`config.mk`:
```
export PLATFORM = ihp-sg13g2
export DESIGN_NAME = ram_loader
export DESIGN_NICKNAME = d
export VERILOG_FILES = /design/src/rtl/cpu_ctrl_pkg.sv /design/src/rtl/ram_loader.sv
export SDC_FILE = /design/constraint.sdc
export NUM_CORES = 1
export LEC_CHECK = 0
export BUFFER_PORTS_ARGS = -buffer_cell sg13g2_buf_2
export CAP_MARGIN = 15
export CORE_ASPECT_RATIO = 2
export CORE_MARGIN = 20
export CORE_UTILIZATION = 30
export CTS_BUF_LIST = sg13g2_buf_8 sg13g2_buf_16
export DETAILED_ROUTE_END_ITERATION = 6
export HOLD_SLACK_MARGIN = 0.08
export PLACE_DENSITY_LB_ADDON = 0.2
export REMOVE_ABC_BUFFERS = 1
export SLEW_MARGIN = 40
export SYNTH_ARGS = -nofsm -noshare
export SYNTH_HDL_FRONTEND = slang
export SYNTH_SLANG_ARGS = --single-unit
```
`constraint.sdc`:
```
create_clock -name clk -period 1.1 [get_ports clk]
set_input_delay 0.22 -clock clk [delete_from_list [all_inputs] [get_ports clk]]
set_output_delay 0.22 -clock clk [all_outputs]
set_load 0.05 [all_outputs]
```
`src/rtl/cpu_ctrl_pkg.sv`:
```
// Shared control-word definitions and loader FSM types.
package cpu_ctrl_pkg;

  localparam int unsigned CTRL_W = 15;

  // Control-word bit positions
  localparam int unsigned BIT_CP   = 14;
  localparam int unsigned BIT_EP   = 13;
  localparam int unsigned BIT_LP   = 12;
  localparam int unsigned BIT_NLMA = 11;
  localparam int unsigned BIT_NLMD = 10;
  localparam int unsigned BIT_NCE  = 9;
  localparam int unsigned BIT_NLR  = 8;
  localparam int unsigned BIT_NLI  = 7;
  localparam int unsigned BIT_NEI  = 6;
  localparam int unsigned BIT_NLA  = 5;
  localparam int unsigned BIT_EA   = 4;
  localparam int unsigned BIT_SUB  = 3;
  localparam int unsigned BIT_EU   = 2;
  localparam int unsigned BIT_NLB  = 1;
  localparam int unsigned BIT_NLO  = 0;

  typedef logic [CTRL_W-1:0] ctrl_word_t;

  // Every strobe at its inactive level
  localparam ctrl_word_t CTRL_IDLE = 15'h0FE3;

  typedef enum logic [2:0] {
    S_IDLE,
    S_WAIT_BYTE,
    S_ADDR,
    S_DATA,
    S_WRITE,
    S_NEXT,
    S_DONE
  } loader_state_t;

  // Registered per-state output decode
  typedef struct packed {
    logic       data_ready;
    logic       cpu_hold;
    logic       bus_oe;
    logic       ram_we_n;
    logic       load_done;
    ctrl_word_t ctrl;
  } loader_out_t;

  // Output values that hold while the FSM sits in state s
  function automatic loader_out_t decode_outputs(loader_state_t s);
    loader_out_t o;
    o.data_ready = 1'b0;
    o.cpu_hold   = (s != S_IDLE);
    o.bus_oe     = 1'b0;
    o.ram_we_n   = 1'b1;
    o.load_done  = 1'b0;
    o.ctrl       = CTRL_IDLE;
    case (s)
      S_WAIT_BYTE: o.data_ready = 1'b1;
      S_ADDR: begin
        o.bus_oe         = 1'b1;
        o.ctrl[BIT_NLMA] = 1'b0;
      end
      S_DATA: begin
        o.bus_oe         = 1'b1;
        o.ctrl[BIT_NLMD] = 1'b0;
      end
      S_WRITE: begin
        o.ram_we_n      = 1'b0;
        o.ctrl[BIT_NCE] = 1'b0;
      end
      S_DONE:  o.load_done = 1'b1;
      default: ;
    endcase
    return o;
  endfunction

endpackage

```
`src/rtl/ram_loader.sv`:
```
// Bus-owning sequencer that fills program RAM from external pins while the CPU is held.
module ram_loader
  import cpu_ctrl_pkg::*;
#(
  parameter int unsigned ADDR_W = 4,
  parameter int unsigned DATA_W = 8
) (
  input  logic              clk,
  input  logic              rst,
  input  logic              start,
  input  logic [DATA_W-1:0] data_in,
  input  logic              data_valid,
  input  logic              data_last,
  output logic              data_ready,
  input  logic [CTRL_W-1:0] cpu_ctrl,
  output logic [CTRL_W-1:0] ctrl_out,
  output logic              cpu_hold,
  output logic [DATA_W-1:0] bus_out,
  output logic              bus_oe,
  output logic              ram_we_n,
  output logic              load_done,
  output logic [ADDR_W:0]   load_count
);

  localparam int unsigned CNT_W = ADDR_W + 1;

  loader_state_t     state;
  loader_out_t       outs;
  logic [ADDR_W-1:0] addr;
  logic [CNT_W-1:0]  count;
  logic [DATA_W-1:0] byte_reg;
  logic              last_reg;

  // FSM, address/count tracking and registered output decode of the state being entered
  always_ff @(posedge clk or posedge rst) begin
    if (rst) begin
      state      <= S_IDLE;
      outs       <= decode_outputs(S_IDLE);
      addr       <= '0;
      count      <= '0;
      load_count <= '0;
      byte_reg   <= '0;
      last_reg   <= 1'b0;
      bus_out    <= '0;
    end else begin
      case (state)
        S_IDLE: begin
          if (start) begin
            addr  <= '0;
            count <= '0;
            state <= S_WAIT_BYTE;
            outs  <= decode_outputs(S_WAIT_BYTE);
          end
        end
        S_WAIT_BYTE: begin
          if (data_valid) begin
            byte_reg <= data_in;
            last_reg <= data_last;
            bus_out  <= DATA_W'(addr);
            state    <= S_ADDR;
            outs     <= decode_outputs(S_ADDR);
          end
        end
        S_ADDR: begin
          bus_out <= byte_reg;
          state   <= S_DATA;
          outs    <= decode_outputs(S_DATA);
        end
        S_DATA: begin
          bus_out <= '0;
          state   <= S_WRITE;
          outs    <= decode_outputs(S_WRITE);
        end
        S_WRITE: begin
          state <= S_NEXT;
          outs  <= decode_outputs(S_NEXT);
        end
        S_NEXT: begin
          count <= count + CNT_W'(1);
          // Address never wraps: the top address always ends the load
          if (last_reg || (&addr)) begin
            load_count <= count + CNT_W'(1);
            state      <= S_DONE;
            outs       <= decode_outputs(S_DONE);
          end else begin
            addr  <= addr + ADDR_W'(1);
            state <= S_WAIT_BYTE;
            outs  <= decode_outputs(S_WAIT_BYTE);
          end
        end
        S_DONE: begin
          state <= S_IDLE;
          outs  <= decode_outputs(S_IDLE);
        end
        default: begin
          state <= S_IDLE;
          outs  <= decode_outputs(S_IDLE);
        end
      endcase
    end
  end

  // CPU control passes straight through only while idle
  always_comb begin
    ctrl_out = outs.ctrl;
    if (state == S_IDLE) ctrl_out = cpu_ctrl;
  end

  assign data_ready = outs.data_ready;
  assign cpu_hold   = outs.cpu_hold;
  assign bus_oe     = outs.bus_oe;
  assign ram_we_n   = outs.ram_we_n;
  assign load_done  = outs.load_done;

endmodule

```
`ihp-sg13g2_excerpts/config.mk`:
```
# From ihp-sg13g2/config.mk (excerpt)
# A value set with ?= is a default, which the design's own settings replace.
export DONT_USE_CELLS += \
sg13g2_lgcp_1 \
sg13g2_sighold \
sg13g2_slgcp_1 \
sg13g2_dfrbp_2
export MIN_ROUTING_LAYER    ?= Metal2
export MAX_ROUTING_LAYER    ?= Metal5
```
`ihp-sg13g2_excerpts/tech.lef`:
```
# From ihp-sg13g2/lef/sg13g2_tech.lef (excerpt)
LAYER Metal2
  TYPE ROUTING ;
  DIRECTION VERTICAL ;
  PITCH 0.48 ;
  WIDTH 0.20 ;
END Metal2
LAYER Metal3
  TYPE ROUTING ;
  DIRECTION HORIZONTAL ;
  PITCH 0.42 ;
  WIDTH 0.20 ;
END Metal3
LAYER Metal4
  TYPE ROUTING ;
  DIRECTION VERTICAL ;
  PITCH 0.48 ;
  WIDTH 0.20 ;
END Metal4
LAYER Metal5
  TYPE ROUTING ;
  DIRECTION HORIZONTAL ;
  PITCH 0.42 ;
  WIDTH 0.20 ;
END Metal5
# From ihp-sg13g2/lef/sg13g2_stdcell.lef (excerpt)
SITE CoreSite
  CLASS CORE ;
  SIZE 0.48 BY 3.78 ;
END CoreSite
```
`ihp-sg13g2_excerpts/setRC.tcl`:
```
# From ihp-sg13g2/setRC.tcl (excerpt)
# kohm/um and pF/um, for estimates until the routed wires are extracted.
set_layer_rc -layer Metal2 -resistance 2.53519E-03 -capacitance 1.69121E-04
set_layer_rc -layer Metal3 -resistance 1.54329E-03 -capacitance 1.82832E-04
set_layer_rc -layer Metal4 -resistance 6.31424E-04 -capacitance 1.66454E-04
set_layer_rc -layer Metal5 -resistance 6.84051E-04 -capacitance 8.57431E-05
set_wire_rc -signal -resistance 2.07259E-03 -capacitance 1.73072E-04
set_wire_rc -clock -resistance 2.48603E-03 -capacitance 1.44812E-04
```
`ihp-sg13g2_excerpts/cells.lib`:
```
/* Parts of the Liberty data used for synthesis and timing (excerpt, values as in the source). It
   holds, for a selection of cell families, the type with the most total area after synthesis. Some
   cells of the worst setup path after layout are included. Delay tables are given for some arcs of
   that path, cut to the rows and columns near its slews and loads. Other cells, attributes and
   tables are omitted. */
/* ihp-sg13g2/lib/sg13g2_stdcell_typ_1p20V_25C.lib */
library (sg13g2_stdcell_typ_1p20V_25C) {
  delay_model : table_lookup;
  capacitive_load_unit (1,pf);
  leakage_power_unit : "1pW";
  time_unit : "1ns";
  voltage_unit : "1V";
  nom_temperature : 25;
  nom_voltage : 1.2;
  operating_conditions (sg13g2_stdcell_typ_1p20V_25C) {
    process : 1;
    temperature : 25;
    voltage : 1.2;
  }
  lu_table_template (TIMING_DELAY_7x7ds1) {
    variable_1 : input_net_transition;
    variable_2 : total_output_net_capacitance;
  }
  cell (sg13g2_a21oi_1) {
    area : 9.072;
    cell_leakage_power : 114.477;
    pin (Y) {
      direction : "output";
      function : "!((A1*A2)+B1)";
      max_capacitance : 0.3;
    }
    pin (A1) {
      direction : "input";
      capacitance : 0.00301392;
    }
    pin (A2) {
      direction : "input";
      capacitance : 0.00304949;
    }
    pin (B1) {
      direction : "input";
      capacitance : 0.00287829;
    }
  }
  cell (sg13g2_and2_1) {
    area : 9.072;
    pin (X) {
      direction : "output";
      function : "(A*B)";
      max_capacitance : 0.3;
      timing () {
        related_pin : "A";
        timing_sense : positive_unate;
        timing_type : combinational;
        cell_rise (TIMING_DELAY_7x7ds1) {
          index_1 ("0.0186, 0.0966, 0.174");
          index_2 ("0.001, 0.0234");
          values ( \
            "0.0662975, 0.135082", \
            "0.0984872, 0.168245", \
            "0.119611, 0.190195" \
          );
        }
      }
    }
    pin (A) {
      direction : "input";
      capacitance : 0.00254256;
    }
    pin (B) {
      direction : "input";
      capacitance : 0.00253612;
    }
  }
  cell (sg13g2_buf_2) {
    area : 9.072;
    pin (X) {
      direction : "output";
      function : "A";
      max_capacitance : 0.6;
      timing () {
        related_pin : "A";
        timing_sense : positive_unate;
        timing_type : combinational;
        cell_rise (TIMING_DELAY_7x7ds1) {
          index_1 ("0.0186, 0.0966, 0.174");
          index_2 ("0.001, 0.0468");
          values ( \
            "0.0560683, 0.126202", \
            "0.0935084, 0.164723", \
            "0.117733, 0.190429" \
          );
        }
      }
    }
    pin (A) {
      direction : "input";
      capacitance : 0.00261926;
    }
  }
  cell (sg13g2_buf_8) {
    area : 23.5872;
    pin (X) {
      direction : "output";
      function : "A";
      max_capacitance : 2.4;
      timing () {
        related_pin : "A";
        timing_sense : positive_unate;
        timing_type : combinational;
        cell_rise (TIMING_DELAY_7x7ds1) {
          index_1 ("0.0186, 0.0966");
          index_2 ("0.001, 0.1872");
          values ( \
            "0.0558704, 0.128711", \
            "0.0936785, 0.167695" \
          );
        }
      }
    }
    pin (A) {
      direction : "input";
      capacitance : 0.00856578;
    }
  }
  cell (sg13g2_dfrbpq_1) {
    area : 48.9888;
    cell_leakage_power : 510.516;
    pin (Q) {
      direction : "output";
      function : "IQ";
      max_capacitance : 0.3;
    }
    pin (CLK) {
      direction : "input";
      capacitance : 0.00276968;
    }
    pin (D) {
      direction : "input";
      capacitance : 0.00141962;
    }
    pin (RESET_B) {
      direction : "input";
      capacitance : 0.00508666;
    }
    ff (IQ,IQN) {
      clear : "RESET_B'";
      clocked_on : "CLK";
      next_state : "D";
    }
  }
  cell (sg13g2_dfrbpq_2) {
    area : 50.8032;
    pin (Q) {
      direction : "output";
      function : "IQ";
      max_capacitance : 0.6;
      timing () {
        related_pin : "CLK";
        timing_sense : non_unate;
        timing_type : rising_edge;
        cell_fall (TIMING_DELAY_7x7ds1) {
          index_1 ("0.0186, 0.0966, 0.174");
          index_2 ("0.001, 0.0468");
          values ( \
            "0.166796, 0.229169", \
            "0.204373, 0.266674", \
            "0.229688, 0.291984" \
          );
        }
      }
    }
    pin (CLK) {
      direction : "input";
      capacitance : 0.00277906;
    }
    pin (D) {
      direction : "input";
      capacitance : 0.00142328;
    }
    pin (RESET_B) {
      direction : "input";
      capacitance : 0.00513072;
    }
    ff (IQ,IQN) {
      clear : "RESET_B'";
      clocked_on : "CLK";
      next_state : "D";
    }
  }
  cell (sg13g2_nor2_1) {
    area : 7.2576;
    cell_leakage_power : 82.9235;
    pin (Y) {
      direction : "output";
      function : "!(A+B)";
      max_capacitance : 0.3;
    }
    pin (A) {
      direction : "input";
      capacitance : 0.00304068;
    }
    pin (B) {
      direction : "input";
      capacitance : 0.00291906;
    }
  }
  cell (sg13g2_nor2_2) {
    area : 10.8864;
    pin (Y) {
      direction : "output";
      function : "!(A+B)";
      max_capacitance : 0.3;
      timing () {
        related_pin : "B";
        timing_sense : negative_unate;
        timing_type : combinational;
        cell_rise (TIMING_DELAY_7x7ds1) {
          index_1 ("0.0186, 0.0966, 0.174");
          index_2 ("0.001, 0.0234");
          values ( \
            "0.0310609, 0.0993172", \
            "0.0515849, 0.133242", \
            "0.062146, 0.161613" \
          );
        }
      }
    }
    pin (A) {
      direction : "input";
      capacitance : 0.00580332;
    }
    pin (B) {
      direction : "input";
      capacitance : 0.00560432;
    }
  }
  cell (sg13g2_o21ai_1) {
    area : 9.072;
    cell_leakage_power : 126.64;
    pin (Y) {
      direction : "output";
      function : "!((A1+A2)*B1)";
      max_capacitance : 0.3;
    }
    pin (A1) {
      direction : "input";
      capacitance : 0.00337155;
    }
    pin (A2) {
      direction : "input";
      capacitance : 0.0033406;
    }
    pin (B1) {
      direction : "input";
      capacitance : 0.00320963;
    }
  }
  cell (sg13g2_or2_1) {
    area : 9.072;
    pin (X) {
      direction : "output";
      function : "(A+B)";
      max_capacitance : 0.3;
      timing () {
        related_pin : "B";
        timing_sense : positive_unate;
        timing_type : combinational;
        cell_fall (TIMING_DELAY_7x7ds1) {
          index_1 ("0.0186, 0.0966");
          index_2 ("0.001, 0.0234");
          values ( \
            "0.0860163, 0.150795", \
            "0.117977, 0.183621" \
          );
        }
      }
    }
    pin (A) {
      direction : "input";
      capacitance : 0.00246875;
    }
    pin (B) {
      direction : "input";
      capacitance : 0.00229712;
    }
  }
}
```
### The excerpt's cells in the synthesized netlist

Cells by type
* dfrbpq_1: number 41, total area 2008.5 µm²
* a21oi_1: number 24, total area 217.7 µm²
* nor2_1: number 21, total area 152.4 µm²
* o21ai_1: number 15, total area 136.1 µm²
* and2_1: number 9, total area 81.6 µm²
* buf_8: number 3, total area 70.8 µm²
* buf_2: number 4, total area 36.3 µm²
* nor2_2: number 2, total area 21.8 µm²
* or2_1: number 2, total area 18.1 µm²
* other types (16): number 93, total area 892.4 µm²
* all cells: number 214, total area 3635.8 µm²

### Worst setup path after layout, arc by arc

Extracted parasitics: loads include the wires, and delays are computed at the effective capacitance, not at the whole load.

* kind: flip-flop to output port
* clock arrival at the launching flip-flop: 0.1727 ns

Arcs
* dfrbpq_2: pins CLK -> Q, edges rise -> fall, input wire delay 0.0000 ns, slew at the input 0.0275 ns, load capacitance 0.0186 pF, cell delay 0.1949 ns
* or2_1: pins B -> X, edges fall -> fall, input wire delay 0.0001 ns, slew at the input 0.0411 ns, load capacitance 0.0094 pF, cell delay 0.1196 ns
* nor2_2: pins B -> Y, edges fall -> rise, input wire delay 0.0001 ns, slew at the input 0.0453 ns, load capacitance 0.0167 pF, cell delay 0.0892 ns
* buf_2: pins A -> X, edges rise -> rise, input wire delay 0.0001 ns, slew at the input 0.0879 ns, load capacitance 0.0148 pF, cell delay 0.1107 ns
* and2_1: pins A -> X, edges rise -> rise, input wire delay 0.0003 ns, slew at the input 0.0427 ns, load capacitance 0.0106 pF, cell delay 0.1056 ns
* buf_8: pins A -> X, edges rise -> rise, input wire delay 0.0001 ns, slew at the input 0.0545 ns, load capacitance 0.0573 pF, cell delay 0.0948 ns

* arrival: 0.8895 ns
* data required time: 0.8800 ns
* setup slack: -0.0095 ns

==> impl_metrics.ini <==
[outcome]
status = finished with violations
violations = negative setup slack

[min_path]
min_path_type = input port to register
worstHoldStart = data_last

[clocking]
cts_buffers = 9
htree_num_levels = 3
cts_tree = done
path_clk_slew_ns = 0.03
ctsLongestPathBuffers = 2
insertion_delay_ns = 0.18
clock_sinks = 41
root_buffer = buf_8

[route]
drt_iter0_drc = 72
final_antenna_net_count = 0
drc = 0
wl_per_cell_microns = 25.3
drt_pass1_iterations = 4
vias_per_cell = 5.61
wl_microns = 8180
vias = 1811

[die]
die_w_microns = 118
start_util = 0.311
taps = 0
ios = 61
die-area_sq_mm = 0.0231
core_sq_mm = 0.0117
fp.dieH_microns = 196
rows = 40

[placement]
hpwl_microns = 6490
io_buffer_count = 60
dp_slack_ns = 0.0193
dp.cells = 298
gp_congestion = 0.485

[logic_synthesis]
syn_area_per_cell_sq_um = 17.0
yosysSeqAreaShare = 0.552
synth_top_cell_by_area = dfrbpq_1
synth_area_leaders = dfrbpq_1, a21oi_1, nor2_1
synth_cells = 214
yosysWarnings = 1
synth_top_area_share = 0.552
ys_types = 25
synth_area_sq_mm = 0.00364
ys_ff_latch = 41

[final_layout]
multi_input_area_sq_mm = 0.00139
antenna_cells = 0
n_fill_cell = 770
area_growth_syn_to_layout_pct = 34.4
drive_gt1_frac = 0.291
seqCellArea_sq_mm = 0.00201
instances_no_fill = 323
nNetsFinal = 346

[power]
power_density_mw_per_mm2 = 1440
ir_drop_mv = 20.2
p_leak_uw = 0.447
intPower_uw = 4650
p_sw_uw = 2370
p_seq_frac = 0.442
p_sw_frac = 0.338
power_frac_comb = 0.412
clock_power_share = 0.146

[global_route]
grt_overflow = 0
grt_pass1_vias = 1787
antenna_found_initial = 0
grt_pass1_wl_microns = 12400
track_usage = 0.0511
grt_max_degree = 9

[timing]
layout_setup_ws_ns = -0.00954
finalHoldViolations = 0
min_period_ns = 1.11
max_slew_margin = 0.912
fin_worst_skew_ns = 0.00384
setup_viol = 1
fmax_mhz = 901
drv_slew = 0
rsz0062_at_grt = true
fanout_violations = 0
min_period_over_period = 1.01
worst_pin_slew_ns = 0.220

[worst_setup_path]
timing.rr.start = state[2]
crit_type = register to primary output
cp-start-kind = register
critPathLaunch = state[2]
cp.arrival_ns = 0.89
required_ns = 0.88
crit_path_max_fanout = 5
endpoint_kind = primary output

[flow_run]
maxCapViolCount = 0
-- Yosys cell counts --
cell type   n
buf_2       4
nand3b_1    2
nand3_1     1
nand2b_2    1
nand4_1     3
inv_1      21
a22oi_1     8
xnor2_1     1
or2_1       2
dfrbpq_1   41
buf_8       3
buf_4       2
nand2_1    13
and2_1      9
nor3_1     10
nand2b_1   11
nor2b_1     2
nor2_1     21
a21oi_2     1
xor2_1      3
a21o_1      9
o21ai_1    15
nor2_2      2
a21oi_1    24
mux2_1      5
-- metal layers --
layer	up-vias	GRT usage	wire length, microns
Metal5	-	0	0
Metal1	968	-	-
Metal4	0	0	110
Metal3	25	0.0639	2870
Metal2	818	0.152	5210
-- timing repair --
item,CTS,global route
hold endpoints to repair,0,0
setup endpoints to repair,14,27
gates resized for setup,26,7
hold buffers,0,0
setup buffers,5,5
pin swaps,8,3
-- logic make-up after synthesis --
| logic type | count (synthesis) | synth area share |
|---|---|---|
| and+or+nand+nor | 77 | 0.181 |
| DFF | 41 | 0.552 |
| AOI/OAI and AO/OA | 57 | 0.157 |
| buffers and inverters | 30 | 0.0689 |
| muxes | 5 | 0.0250 |
| xor gates and xnor gates | 4 | 0.0160 |
-- cell type report --
| class | count | share of cell area |
|---|---|---|
| clock inverters | 7 | 0.00780 |
| clock buffers | 9 | 0.0434 |
| flip-flops and latches | 41 | 0.412 |
| multi-input cells | 143 | 0.284 |
| inverters | 21 | 0.0234 |
| repair buffers | 102 | 0.229 |
-- critical path: stages (launching register included) --
cell	delay, ns
dfrbpq_2	0.19
or2_1	0.12
nor2_2	0.09
buf_2	0.11
and2_1	0.11
buf_8	0.09
-- per-stage QoR --
| stage | utilization | power [uW] | setup TNS (ns) | instance area, sq um | hold slack, ns |
|---|---|---|---|---|---|
| 2_1_floorplan | - | 4750 | -4.08 | 3500 | 0.279 |
| 3_3_place_gp | 0.371 | 5660 | 0 | 4340 | 0.288 |
| 3_5_place_dp | 0.371 | 5670 | 0 | 4340 | 0.291 |
| 4_1_cts | 0.410 | 6960 | -0.100 | 4790 | 0.193 |
| 5_1_grt | 0.418 | 7400 | -0.838 | 4890 | 0.201 |
| 6_report | 0.418 | 7020 | -0.00954 | 4890 | 0.202 |
-- final timing paths --
kind                           endpoint  slack (ns)  cells past startpoint
min reg2reg                  data_ready        0.30                      2
max in group asynchronous    bus_out[4]        0.41                      4
min                            last_reg        0.20                      3
min in group asynchronous      state[1]        0.40                      3
max reg2reg                    count[4]        0.05                      7
max                        ctrl_out[12]       -0.01                      5
-- placed cells by master (no fill, tap or decap) --
master    synthesis  final
nand2_1          13     13
nor3_1           10     10
inv_1            21     28
a21oi_1          24     24
buf_4             2     10
nor2b_1           2      2
nand3_1           1      1
xnor2_1           1      1
and2_1            9      8
a22oi_1           8      8
buf_1             0     26
nand3b_1          2      2
nor2_1           21     20
mux2_1            5      5
nand2b_1         11     10
buf_8             3     22
nand2b_2          1      2
nor2_2            2      3
nand4_1           3      3
dfrbpq_1         41     39
xor2_1            3      3
dfrbpq_2          0      2
or2_1             2      2
a21oi_2           1      1
o21ai_1          15     15
buf_2             4     53
and2_2            0      1
a21o_1            9      9
-- power groups by stage --
stage	Sequential (uW)	Clock (uW)	Combinational, uW
final	3100	1020	2890
after global routing	3160	1110	3130
after detailed placement	3120	0	2550
after global placement	3120	0	2540
after floorplan	3540	0	1210
after CTS	3110	1050	2800
Power figures use the tool's default switching activity.
